`src/rtl/wildcard_match_pkg.sv`:
```
// Shared types and default widths for the wildcard match stage family.
package wildcard_match_pkg;

    localparam int unsigned DefDataW = 8;
    localparam int unsigned DefCntW  = 16;

    typedef enum logic [1:0] {
        StEmpty = 2'd0,
        StOne   = 2'd1,
        StTwo   = 2'd2
    } skid_state_e;

endpackage

```
`src/rtl/wildcard_match_stage_cmp.sv`:
```
// Combinational masked compare: care bits are compared, cleared care bits are wildcards.
module wildcard_cmp
    import wildcard_match_pkg::*;
#(
    parameter int unsigned W = DefDataW
) (
    input  logic [W-1:0] data_i,
    input  logic [W-1:0] value_i,
    input  logic [W-1:0] care_i,
    output logic         eq_o,
    output logic         neq_o
);

    always_comb begin
        eq_o  = (((data_i ^ value_i) & care_i) == '0);
        neq_o = ~eq_o;
    end

endmodule

```
`src/rtl/wildcard_match_stage.sv`:
```
// Streaming wildcard-compare stage: tags each beat with eq/neq through a 2-entry skid buffer
// and counts delivered matching beats.
module wildcard_match_stage
    import wildcard_match_pkg::*;
#(
    parameter int unsigned P_W     = DefDataW,
    parameter int unsigned P_CNT_W = DefCntW
) (
    input  logic               i_clk,
    input  logic               i_rst_n,
    input  logic               i_cfg_we,
    input  logic [P_W-1:0]     i_cfg_value,
    input  logic [P_W-1:0]     i_cfg_care,
    input  logic               i_clr_cnt,
    input  logic               i_valid,
    output logic               o_ready,
    input  logic [P_W-1:0]     i_data,
    output logic               o_valid,
    input  logic               i_ready,
    output logic [P_W-1:0]     o_data,
    output logic               o_eq,
    output logic               o_neq,
    output logic [P_CNT_W-1:0] o_match_cnt,
    output logic               o_busy
);

    skid_state_e        state_q, state_d;
    logic [P_W-1:0]     value_q, value_d;
    logic [P_W-1:0]     care_q, care_d;
    logic [P_W-1:0]     out_data_q, out_data_d;
    logic               out_eq_q, out_eq_d;
    logic               out_neq_q, out_neq_d;
    logic [P_W-1:0]     skid_data_q, skid_data_d;
    logic               skid_eq_q, skid_eq_d;
    logic               skid_neq_q, skid_neq_d;
    logic [P_CNT_W-1:0] cnt_q, cnt_d;

    logic in_eq, in_neq;
    logic accept, take;

    wildcard_cmp #(
        .W (P_W)
    ) u_cmp (
        .data_i  (i_data),
        .value_i (value_q),
        .care_i  (care_q),
        .eq_o    (in_eq),
        .neq_o   (in_neq)
    );

    // Both handshakes are masked while reset is asserted so nothing completes in that cycle.
    assign o_ready     = i_rst_n && (state_q != StTwo);
    assign o_valid     = i_rst_n && (state_q != StEmpty);
    assign o_busy      = (state_q != StEmpty);
    assign o_data      = out_data_q;
    assign o_eq        = out_eq_q;
    assign o_neq       = out_neq_q;
    assign o_match_cnt = cnt_q;

    assign accept = i_valid && o_ready;
    assign take   = o_valid && i_ready;

    always_comb begin
        value_d = value_q;
        care_d  = care_q;
        if (i_cfg_we) begin
            value_d = i_cfg_value;
            care_d  = i_cfg_care;
        end
    end

    always_comb begin
        state_d     = state_q;
        out_data_d  = out_data_q;
        out_eq_d    = out_eq_q;
        out_neq_d   = out_neq_q;
        skid_data_d = skid_data_q;
        skid_eq_d   = skid_eq_q;
        skid_neq_d  = skid_neq_q;
        case (state_q)
            StEmpty: begin
                if (accept) begin
                    state_d    = StOne;
                    out_data_d = i_data;
                    out_eq_d   = in_eq;
                    out_neq_d  = in_neq;
                end
            end
            StOne: begin
                if (accept && take) begin
                    out_data_d = i_data;
                    out_eq_d   = in_eq;
                    out_neq_d  = in_neq;
                end else if (accept) begin
                    state_d     = StTwo;
                    skid_data_d = i_data;
                    skid_eq_d   = in_eq;
                    skid_neq_d  = in_neq;
                end else if (take) begin
                    state_d = StEmpty;
                end
            end
            StTwo: begin
                if (take) begin
                    state_d    = StOne;
                    out_data_d = skid_data_q;
                    out_eq_d   = skid_eq_q;
                    out_neq_d  = skid_neq_q;
                end
            end
            default: state_d = StEmpty;
        endcase
    end

    // Clear wins over a simultaneous counted handshake; increment saturates at all-ones.
    always_comb begin
        cnt_d = cnt_q;
        if (i_clr_cnt) begin
            cnt_d = '0;
        end else if (take && out_eq_q && (cnt_q != '1)) begin
            cnt_d = cnt_q + 1'b1;
        end
    end

    always_ff @(posedge i_clk) begin
        if (!i_rst_n) begin
            state_q     <= StEmpty;
            value_q     <= '0;
            care_q      <= '0;
            out_data_q  <= '0;
            out_eq_q    <= 1'b0;
            out_neq_q   <= 1'b0;
            skid_data_q <= '0;
            skid_eq_q   <= 1'b0;
            skid_neq_q  <= 1'b0;
            cnt_q       <= '0;
        end else begin
            state_q     <= state_d;
            value_q     <= value_d;
            care_q      <= care_d;
            out_data_q  <= out_data_d;
            out_eq_q    <= out_eq_d;
            out_neq_q   <= out_neq_d;
            skid_data_q <= skid_data_d;
            skid_eq_q   <= skid_eq_d;
            skid_neq_q  <= skid_neq_d;
            cnt_q       <= cnt_d;
        end
    end

endmodule
```
`config.mk`:
```
export PLATFORM = ihp-sg13g2
export DESIGN_NAME = wildcard_match_stage
export DESIGN_NICKNAME = d
export VERILOG_FILES = /design/src/rtl/wildcard_match_pkg.sv /design/src/rtl/wildcard_match_stage_cmp.sv /design/src/rtl/wildcard_match_stage.sv
export SDC_FILE = /design/constraint.sdc
export NUM_CORES = 1
export LEC_CHECK = 0
export ABC_CLOCK_PERIOD_IN_PS = 2000
export BUFFER_PORTS_ARGS = -buffer_cell sg13g2_buf_1
export CAP_MARGIN = 20
export CORE_ASPECT_RATIO = 0.8
export CORE_MARGIN = 30
export CORE_UTILIZATION = 36
export DETAILED_ROUTE_END_ITERATION = 10
export SYNTH_ARGS = -nofsm -noshare
export SYNTH_HDL_FRONTEND = slang
export SYNTH_HIERARCHICAL = 1
export SYNTH_SLANG_ARGS = --single-unit
```
`constraint.sdc`:
```
create_clock -name i_clk -period 2 [get_ports i_clk]
set_clock_uncertainty 0.2 [all_clocks]
set_input_delay 0.4 -clock i_clk [delete_from_list [all_inputs] [get_ports i_clk]]
set_output_delay 0.4 -clock i_clk [all_outputs]
set_load 0.01 [all_outputs]
```
-- Word level (Yosys, flattened, before mapping)
Index checks and enable logic that the tools add are counted.
W data, S select, Z words.
- add/subtract/negate cells: 1
- equal/unequal tests: 9
- muxes and demuxes: 18
- bitwise logic cells: 5
- reductions and logical operators: 15
- operators by type and width (cell ; count):
    $mux W8 ; 3
    $pmux W8 S3 ; 1
    $add A16 B1 Y16 const B ; 1
    $ne A16 B16 Y1 const B ; 1
    $mux W2 ; 5
    $ne A2 B2 Y1 const B ; 5
    $and A8 B8 Y8 ; 1
    $logic_not A8 Y1 ; 1
    $reduce_and A4 Y1 ; 2
    $xor A8 B8 Y8 ; 1
    $logic_and A1 B1 Y1 ; 7
    $mux W1 ; 6
    $pmux W1 S3 ; 2
    $pmux W2 S3 ; 1
    $ne A3 B3 Y1 const B ; 1
    $not A1 Y1 ; 3
    $reduce_and A3 Y1 ; 1
    $reduce_bool A3 Y1 ; 1
    $eq A2 B1 Y1 const B ; 1
    $eq A2 B2 Y1 const B ; 1
    $logic_not A2 Y1 ; 1
    $reduce_bool A2 Y1 ; 1
    $reduce_or A2 Y1 ; 1
- register bits after elaboration: 54
- word-level logic and storage cells: 58

-- Depth between registers and ports, before layout
Gate-level depths: netlist (run 1).
- depth after elaboration: 7
- depth in mapped cells: 6

-- Hierarchy
The synthesis (run 1) kept the hierarchy.
- by module, submodules not included (module ; instances ; cells each ; area each (um^2) ; sequential area each (um^2)):
    wildcard_match_stage ; 1 ; 289 ; 4998.6 ; 2645.4
    wildcard_cmp ; 1 ; 14 ; 184.9 ; 0.0

-- Worst setup path after synthesis (run 1)
OpenSTA, ideal clock, no wires.
- path type: input port to flip-flop
- start: input port i_rst_n
- end: register cnt_q[10] (netlist: o_match_cnt[10])
- data arrival time: 1246 ps
- data required time: 1682 ps
- slack: 437 ps
- cell stages on the path: 5
- buffers on the path: 1
- cells stage by stage: buf_4 > o21ai_1 > nor4_2 > nand4_1 > mux2_1
- word-level cells in the longest chain between the ends: 4
- RTL lines (element ; line ; text):
    start, declared ; wildcard_match_stage.sv:10 ; input logic i_rst_n,
    $logic_and A1 B1 Y1 ; wildcard_match_stage.sv:53 ; assign o_valid = i_rst_n && (state_q != StEmpty);
    $logic_and A1 B1 Y1 ; wildcard_match_stage.sv:61 ; assign take = o_valid && i_ready;
    $logic_and A1 B1 Y1 (2 in a row) ; wildcard_match_stage.sv:120 ; end else if (take && out_eq_q && (cnt_q != '1)) begin
    end signal, assigned ; wildcard_match_stage.sv:147 ; cnt_q <= cnt_d;
    end, declared ; wildcard_match_stage.sv:36 ; logic [P_CNT_W-1:0] cnt_q, cnt_d;
Parallel ways exist; a longest one is shown, timed or not.
A chain may end at the register's enable or synchronous reset.

-- Final worst setup path (run 1)
- start: register state_q[1]
- end: output port o_ready
- word-level cells in the longest chain between the ends: 2
- RTL lines (element ; line ; text):
    start, declared ; wildcard_match_stage.sv:27 ; skid_state_e state_q, state_d;
    start signal, assigned ; wildcard_match_stage.sv:127 ; state_q <= StEmpty;
    start signal, assigned ; wildcard_match_stage.sv:138 ; state_q <= state_d;
    $ne A2 B2 Y1 ; wildcard_match_stage.sv:52 ; assign o_ready = i_rst_n && (state_q != StTwo);
    $logic_and A1 B1 Y1 ; wildcard_match_stage.sv:52 ;
    end, declared ; wildcard_match_stage.sv:16 ; output logic o_ready,
No other way between the ends.

==> results.toml, run 1 <==
[grt]
first_global_vias = 2439
grt_pass1_wl_um = 15740
grt_antenna_before_repair = 0
global_route.usage.total = 0.04312
global_route.overflow_total = 0
grt_start_max_net_pins = 9

[clock_network]
postCtsSetupRepairBufs = 0
post_cts_hold_buffer_count = 0
htree_num_levels = 3
worstSkewPairLatency_ps = 230
post_cts_resized = 0
ctsLongestPathBuffers = 2
cts_buffers = 9
clock_tree_from_tritoncts = "done"
clockRootBuffer = "buf_4"
clock_sink_count = 54
cts.clk_slew.worst_paths_ps = 50

[detailed_routing]
route.detailed.wl_per_inst_um = 23.86
dr_wl_metal3_um = 4703
drt-metal2-wl_um = 5479
route.detailed.drc = 0
drt-pass1-iter-count = 4
drt-vias-per-instance = 5.512
finalWirelength_um = 10360
initialDrtViolationCount = 72
dr_wl_metal4_um = 173
via_count = 2392
drtAntennaViolNets = 0
top_layer = "Metal4"

[timing]
period_share = 0.8324
hold_viol_final = 0
fanout_violations = 0
setup_repair_after_global_routing_missed_its_margin = "false"
worstMarginPinSlew_ps = 346.3
setup_viol = 0
fmaxAchievable_mhz = 600.7
finalHoldWorstSlack_ps = 97.73
setup_tns_ps = 0
slew_viol_final = 0
timing.final.crit_period_ps = 1665
slew-limit-headroom = 0.8619

[critical_path]
worstSetupStartpointType = "register"
reg2reg_to = "o_data[4]"
timing.critical_path.to_type = "primary output"
cp.required_ps = 1400
critical_path.startpoint = "state_q[1]"
worst_path_largest_cell_delay_ps = 240
timing.reg2reg.worst_path_depth = 6
worst_r2r_startpoint = "state_q[1]"
timing.critical_path.to = "o_ready"
worst-path-max-fanout = 8
critical-path-slowest-cell = "nand2b_1"
timing.critical_path.mode_cell = "buf_1"
critical_path_arrival_ps = 1060
setup.worst_path.class = "register to primary output"
crit_chain = "buf_1 -> nand2b_1 -> and2_1 -> buf_1"
reg2reg_slack_ps = 480

[power]
net_sw_frac = 0.1643
seq_power_share = 0.726
comb_power_share = 0.080
p_int_w = 0.001738
total_switching_power_w = 0.0003417
cellPowerDensity_nw_per_um2 = 336.6
clock_power_share = 0.194
leakage_power_figure_nw = 514.0
ir_worst_vdd_v = 0.002417

[floorplan]
starting_density_of_the_core = 0.3657
io-pin-count = 59
fp.dieW_um = 194.2
die_area_um2 = 32490
tap-cell-count = 0
placement_rows = 28
floorplan.die.height_um = 167.3
coreArea_um2 = 14170

[layout]
insertedDiodeCount = 0
syn_to_final_growth_pct = 19.18
final_net_count = 464
regArea_um2 = 2645
final_layout_size_suffix_gt1_frac = 0.03226
num-fill-cells = 895
multiInputGateArea_um2 = 2342

[placement]
place.port_buffers = 58
dp.final_hpwl_um = 8464
routabilityCongestion = 0.5083

[synthesis]
synthFlopType = "dfrbpq_1"
yosys.cell_types.count = 30
post_synth_instance_area_um2 = 5184
ys_seq_area_frac = 0.5103
syn-mean-instance-area_um2 = 17.11
netlist.top_cell.by_area = "dfrbpq_1"
post_synth_inst_count = 303
synth_top_area_share = 0.5103
ys.warnings.count = 4
postSynthRegisterBits = 54
synthTopCellsByArea = "dfrbpq_1 (51%), mux2_1 (8.8%), a21oi_1 (6.8%)"

[job]
cap_violations = 0

[hold_path]
worst_hold_path_type = "register to register"

[run_status]
run_status = "completed"
-- critical path: cells and delay by family, from the launching register on --
kind / cells / cell delay, ps
buffers and inverters: 2 / 250
flip-flops: 1 / 190
AND/OR/NAND/NOR: 2 / 390
-- power by group through the flow --
stage | Clock (W) | Sequential, W | Combinational (W)
floorplan | 0 | 0.00153 | 0.000106
global placement | 0 | 0.00153 | 0.000164
detailed placement | 0 | 0.00153 | 0.000167
CTS | 0.000422 | 0.00151 | 0.000168
global route | 0.000456 | 0.00151 | 0.000187
finish | 0.000402 | 0.00151 | 0.000167
-- how the worst min path moves through the flow --
stage | startpoint | to | slack [ps] | cells past startpoint
after CTS | o_data[1] | o_data[1] | 100 | 2
after global routing | i_cfg_care[2] | care_q[2] | 120 | 3
final | o_data[1] | o_data[1] | 100 | 2
after floorplan | care_q[0] | care_q[0] | 80 | 2
after global placement | o_neq | o_neq | 80 | 2
after detailed placement | o_data[1] | o_data[1] | 90 | 2
-- cell usage in the layout, fill, tap and decap left out, drive strengths merged --
master	netlist	routed
a21o	1	1
a21oi	39	39
a221oi	2	2
a22oi	5	5
and2	16	16
and3	1	1
and4	4	4
buf	16	92
dfrbpq	54	54
inv	9	11
mux2	25	25
nand2	23	23
nand2b	21	21
nand3	3	3
nand3b	2	2
nand4	10	10
nor2	11	11
nor2b	5	5
nor3	29	29
nor4	3	3
o21ai	8	8
or2	3	3
or3	2	2
or4	2	2
tiehi	1	54
xor2	8	8
-- layer usage --
metal | vias to the layer above | GRT usage
Metal1 | 1314 | -
Metal2 | 1049 | 0.1042
Metal3 | 29 | 0.07126
Metal4 | 0 | 0
Metal5 | - | 0
-- per-stage QoR --
stage	std cells	utilization	power (W)	instance area [um^2]	setup WS, ps
floorplan	356	-	0.001638	5568	436.7
global placement	423	0.4259	0.001696	6037	303.9
detailed placement	423	0.4259	0.001699	6037	282.5
CTS	434	0.4359	0.002100	6178	296.1
global route	434	0.4359	0.002152	6178	202.3
finish	434	0.4359	0.002080	6178	335.3
-- sequential cells by signal, summed over array words and instances (netlist names) --
register     flops
o_match_cnt     16
o_neq            1
skid_neq_q       1
value_q          8
care_q           8
skid_data_q      8
skid_eq_q        1
o_eq             1
state_q          2
o_data           8
-- synth_stat cells (5+ instances only) --
cell,instances
dfrbpq_1,54
nor3_1,29
o21ai_1,8
mux2_1,25
and2_1,16
nand2b_1,21
buf_1,14
nor2b_1,5
a21oi_1,39
nor2_1,11
nand4_1,10
nand2_1,23
xor2_1,8
inv_1,9
a22oi_1,5
-- final cells by class --
| type | instances | area share |
|---|---|---|
| Sequential cell | 54 | 0.4282 |
| Clock buffer | 9 | 0.02115 |
| Timing Repair Buffer | 83 | 0.09838 |
| Tie cell | 54 | 0.06344 |
| Multi-Input combinational cell | 223 | 0.3791 |
| Inverter | 9 | 0.007930 |
| Clock inverter | 2 | 0.001762 |
-- cells by family after synthesis --
family / Yosys count / share of synthesized area
XOR/XNOR: 8 / 0.02240
flip-flops: 54 / 0.5103
AND/OR/NAND/NOR: 135 / 0.2412
multiplexers: 25 / 0.08751
AO/OA/AOI/OAI: 55 / 0.1008
other: 1 / 0.001400
buffers and inverters: 25 / 0.03640
Power figures use the tool's default switching activity.
==> run 2: changes to the inputs <==
Settings changed: ABC_CLOCK_PERIOD_IN_PS 2000 to 1500.
Clock period 2 ns to 1.5 ns, I/O delays scaled along.
==> results.toml, run 2 (synthesis results as in run 1) <==
[power]
leakage_power_figure_nw = 498.1
ir_worst_vdd_v = 0.006295
total_switching_power_w = 0.0004550
p_int_w = 0.002322
clock_power_share = 0.191
cellPowerDensity_nw_per_um2 = 432.8
comb_power_share = 0.082
net_sw_frac = 0.1638
seq_power_share = 0.726

[timing]
setup_repair_after_global_routing_missed_its_margin = "false"
period_share = 0.9463
slew_viol_final = 0
fmaxAchievable_mhz = 704.5
worstMarginPinSlew_ps = 227.0
setup_tns_ps = 0
hold_viol_final = 0
fanout_violations = 0
slew-limit-headroom = 0.9095
setup_viol = 0
timing.final.crit_period_ps = 1419

[grt]
grt_start_max_net_pins = 9
global_route.overflow_total = 0
global_route.usage.total = 0.04607
first_global_vias = 2612
grt_antenna_before_repair = 0
grt_pass1_wl_um = 16940

[floorplan]
floorplan.die.height_um = 167.3
coreArea_um2 = 14170
fp.dieW_um = 194.2
io-pin-count = 59
die_area_um2 = 32490
placement_rows = 28
tap-cell-count = 0
starting_density_of_the_core = 0.3657

[detailed_routing]
drt-vias-per-instance = 5.333
finalWirelength_um = 10880
drt-pass1-iter-count = 4
initialDrtViolationCount = 70
route.detailed.drc = 0
route.detailed.wl_per_inst_um = 23.34
via_count = 2485
drtAntennaViolNets = 0

[critical_path]
cp.required_ps = 1000
worstSetupStartpointType = "register"
timing.critical_path.to_type = "primary output"
worst_r2r_startpoint = "state_q[0]"
setup.worst_path.class = "register to primary output"
critical_path.startpoint = "state_q[1]"
worst-path-max-fanout = 5
critical_path_arrival_ps = 920

[layout]
final_layout_size_suffix_gt1_frac = 0.03863
syn_to_final_growth_pct = 23.80
multiInputGateArea_um2 = 2342
final_common_cell = "buf_1"
insertedDiodeCount = 0
postLayoutCoreUtil = 0.4528
num-fill-cells = 903
final_net_count = 496
number_of_flip_flops_under_the_largest_register_name = 16
regArea_um2 = 2647
layout_common_cells = "buf_1 (109), tiehi (54), dfrbpq_1 (53)"

[clock_network]
clock_tree_from_tritoncts = "done"
clockRootBuffer = "buf_4"
cts.clk_slew.worst_paths_ps = 50
cts_buffers = 9
worstSkewPairLatency_ps = 230
ctsLongestPathBuffers = 2
clock_sink_count = 54
htree_num_levels = 3
post_cts_hold_buffer_count = 0

[hold_path]
min_from = "i_cfg_value[7]"
worst_hold_path_type = "input pin to register"

[placement]
dp.final_hpwl_um = 8934
routabilityCongestion = 0.5088
place.port_buffers = 58

[job]
cap_violations = 0

[run_status]
run_status = "completed"
[run 2: cell types whose count changed in the layout (fill, tap and decap cells not counted), sizes merged]
cell / change
buf: +32
[run 2: timing repair]
action	in CTS	in global routing
pin swaps	0	2
gates resized for setup	0	1
setup endpoints to repair	1	4
setup buffers	2	1
[run 2: power by group through the flow]
stage | sequential [W] | clock, W | combinational [W]
3_3_place_gp | 0.00204 | 0 | 0.000222
2_1_floorplan | 0.00204 | 0 | 0.000141
3_5_place_dp | 0.00205 | 0 | 0.000226
5_1_grt | 0.00202 | 0.000601 | 0.000256
6_report | 0.00202 | 0.000532 | 0.000228
4_1_cts | 0.00202 | 0.000558 | 0.000228
[run 2: metal layers]
layer	up-vias	routed length [um]	GRT usage
Metal4	0	57	0
Metal2	1088	5869	0.1119
Metal3	20	4952	0.07570
Metal1	1377	-	-
Metal5	-	0	0
[run 2: path summary, 6_finish.rpt]
| check | endpoint | depth (start not counted) | slack (ps) |
|---|---|---|---|
| worst min-delay path | value_q[7] | 3 | 30 |
| worst max-delay path | o_valid | 4 | 80 |
| worst max register to register | o_data[1] | 7 | 120 |
| worst min register to register | o_data[1] | 2 | 100 |
[run 2: through the flow]
stage,std cells,total power [W],hold slack [ps],area (um^2),worst slack [ps]
2_1_floorplan,356,0.002184,83.85,5568,36.73
3_3_place_gp,452,0.002266,81.84,6249,65.37
5_1_grt,466,0.002875,25.79,6418,0.3546
4_1_cts,465,0.002802,15.47,6407,37.74
3_5_place_dp,452,0.002271,85.05,6249,16.61
6_report,466,0.002778,31.57,6418,80.54
[run 2: cell type report]
type | instances | share of cell area
clock buffers | 9 | 0.02036
repair buffers | 115 | 0.1318
inverters | 9 | 0.007634
tie cells | 54 | 0.06107
multi-input cells | 223 | 0.3650
flip-flops and latches | 54 | 0.4125
clock inverters | 2 | 0.001696
[run 2: worst max-delay path: stages, from the launching register on]
cell,delay (ps)
dfrbpq_1,230
o21ai_1,210
buf_1,130
inv_1,40
buf_1,90
==> run 3: changes to the inputs <==
Settings changed: ABC_CLOCK_PERIOD_IN_PS 1500 to 1800, PLACE_DENSITY_LB_ADDON set to 0.15.
Clock period 1.5 ns to 1.8 ns, I/O delays scaled along.
==> results.toml, run 3 (synthesis results as in run 1) <==
[run_status]
run_status = "completed"

[layout]
insertedDiodeCount = 0
syn_to_final_growth_pct = 19.81
layout_common_cells = "buf_1 (87), dfrbpq_1 (54), tiehi (54)"
final_layout_size_suffix_gt1_frac = 0.02733
final_net_count = 469
final_common_cell = "buf_1"
number_of_flip_flops_under_the_largest_register_name = 16

[critical_path]
timing.critical_path.buf_inv = 1
worst_path_largest_cell_delay_ps = 290
setup.worst_path.class = "register to register"
timing.critical_path.to_type = "register"
critical-path-slowest-cell = "nand4_1"
worst-path-max-fanout = 6
path_delay_family = "simple AND/OR/NAND/NOR gates"
cp.required_ps = 1700
critical_path_arrival_ps = 1520
worstSetupStartpointType = "register"
crit_chain = "nand4_1 -> nor4_2 -> buf_1 -> nand4_1 -> a221oi_1"
timing.critical_path.mode_cell = "nand4_1"

[clock_network]
ctsLongestPathBuffers = 2
clock_tree_from_tritoncts = "done"
post_cts_resized = 0
clock_sink_count = 54
postCtsSetupRepairBufs = 0
worstSkewPairLatency_ps = 240
cts.clk_slew.worst_paths_ps = 50
post_cts_hold_buffer_count = 0
clockRootBuffer = "buf_4"
cts_buffers = 9
htree_num_levels = 3

[grt]
global_route.usage.total = 0.04426
first_global_vias = 2501
grt_pass1_wl_um = 16150
grt_start_max_net_pins = 9
global_route.overflow_total = 0
grt_antenna_before_repair = 0

[timing]
slew_viol_final = 0
setup_tns_ps = 0
fmaxAchievable_mhz = 618.8
worstMarginPinSlew_ps = 436.5
hold_viol_final = 0
period_share = 0.8978
setup_repair_after_global_routing_missed_its_margin = "false"
setup_viol = 0
timing.final.crit_period_ps = 1616
finalHoldWorstSlack_ps = 81.66
slew-limit-headroom = 0.8259
fanout_violations = 0

[placement]
routabilityCongestion = 0.4945
dp.final_hpwl_um = 8488
place.port_buffers = 58

[detailed_routing]
route.detailed.drc = 0
route.detailed.wl_per_inst_um = 23.69
drtAntennaViolNets = 0
drt-vias-per-instance = 5.287
drt-pass1-iter-count = 4
finalWirelength_um = 10400
via_count = 2321
initialDrtViolationCount = 118

[hold_path]
worst_hold_path_type = "input pin to register"

[floorplan]
tap-cell-count = 0
placement_rows = 28
starting_density_of_the_core = 0.3657
fp.dieW_um = 194.2
coreArea_um2 = 14170
die_area_um2 = 32490
io-pin-count = 59
floorplan.die.height_um = 167.3

[power]
leakage_power_figure_nw = 514.8
cellPowerDensity_nw_per_um2 = 372.6
ir_worst_vdd_v = 0.006795

[job]
cap_violations = 0
-- run 3: cell types whose count changed in the layout (fill, tap and decap cells not counted), sizes merged --
cell | before | now
buf | 124 | 97
-- run 3: per-stage QoR --
step | util | instance area (um^2) | std cells | worst slack (ps) | total power (W)
2_1_floorplan | - | 5568 | 356 | 276.7 | 0.001820
3_3_place_gp | 0.4282 | 6069 | 428 | 190.5 | 0.001887
3_5_place_dp | 0.4282 | 6069 | 428 | 143.3 | 0.001888
4_1_cts | 0.4382 | 6211 | 439 | 220.0 | 0.002338
5_1_grt | 0.4382 | 6211 | 439 | 44.82 | 0.002398
6_report | 0.4382 | 6211 | 439 | 183.9 | 0.002314
-- run 3: worst paths after layout --
| path | from | to | slack, ps | depth (start not counted) |
|---|---|---|---|---|
| setup / recovery | o_match_cnt[1] | o_match_cnt[13] | 180 | 5 |
| hold / removal | i_cfg_care[2] | care_q[2] | 80 | 3 |
| setup reg to reg | o_match_cnt[1] | o_match_cnt[13] | 180 | 5 |
| hold reg to reg | o_data[5] | o_data[5] | 90 | 2 |
-- run 3: tightest hold or removal path, cell delays in order --
cell,delay (ps)
buf_1,50
nand2_1,30
a21oi_1,50
-- run 3: routing by layer --
metal   up-vias  wire (um)  global-route usage
Metal4        0         44                   0
Metal2      978       5456              0.1018
Metal3       18       4899             0.07732
Metal1     1325          -                   -
Metal5        -          0                   0
-- run 3: report_power, final --
part           internal [W]  switching (W)
Clock              0.000188       0.000266
Sequential          0.00166      0.0000143
Combinational     0.0000783       0.000103
-- run 3: cell type report --
class / count / area, um^2
Fill cell: 893 / 7963
Sequential cell: 54 / 2645
Multi-Input combinational cell: 223 / 2342
Timing Repair Buffer: 88 / 640.5
Tie cell: 54 / 391.9
Clock buffer: 9 / 130.6
Inverter: 9 / 48.99
Clock inverter: 2 / 10.89
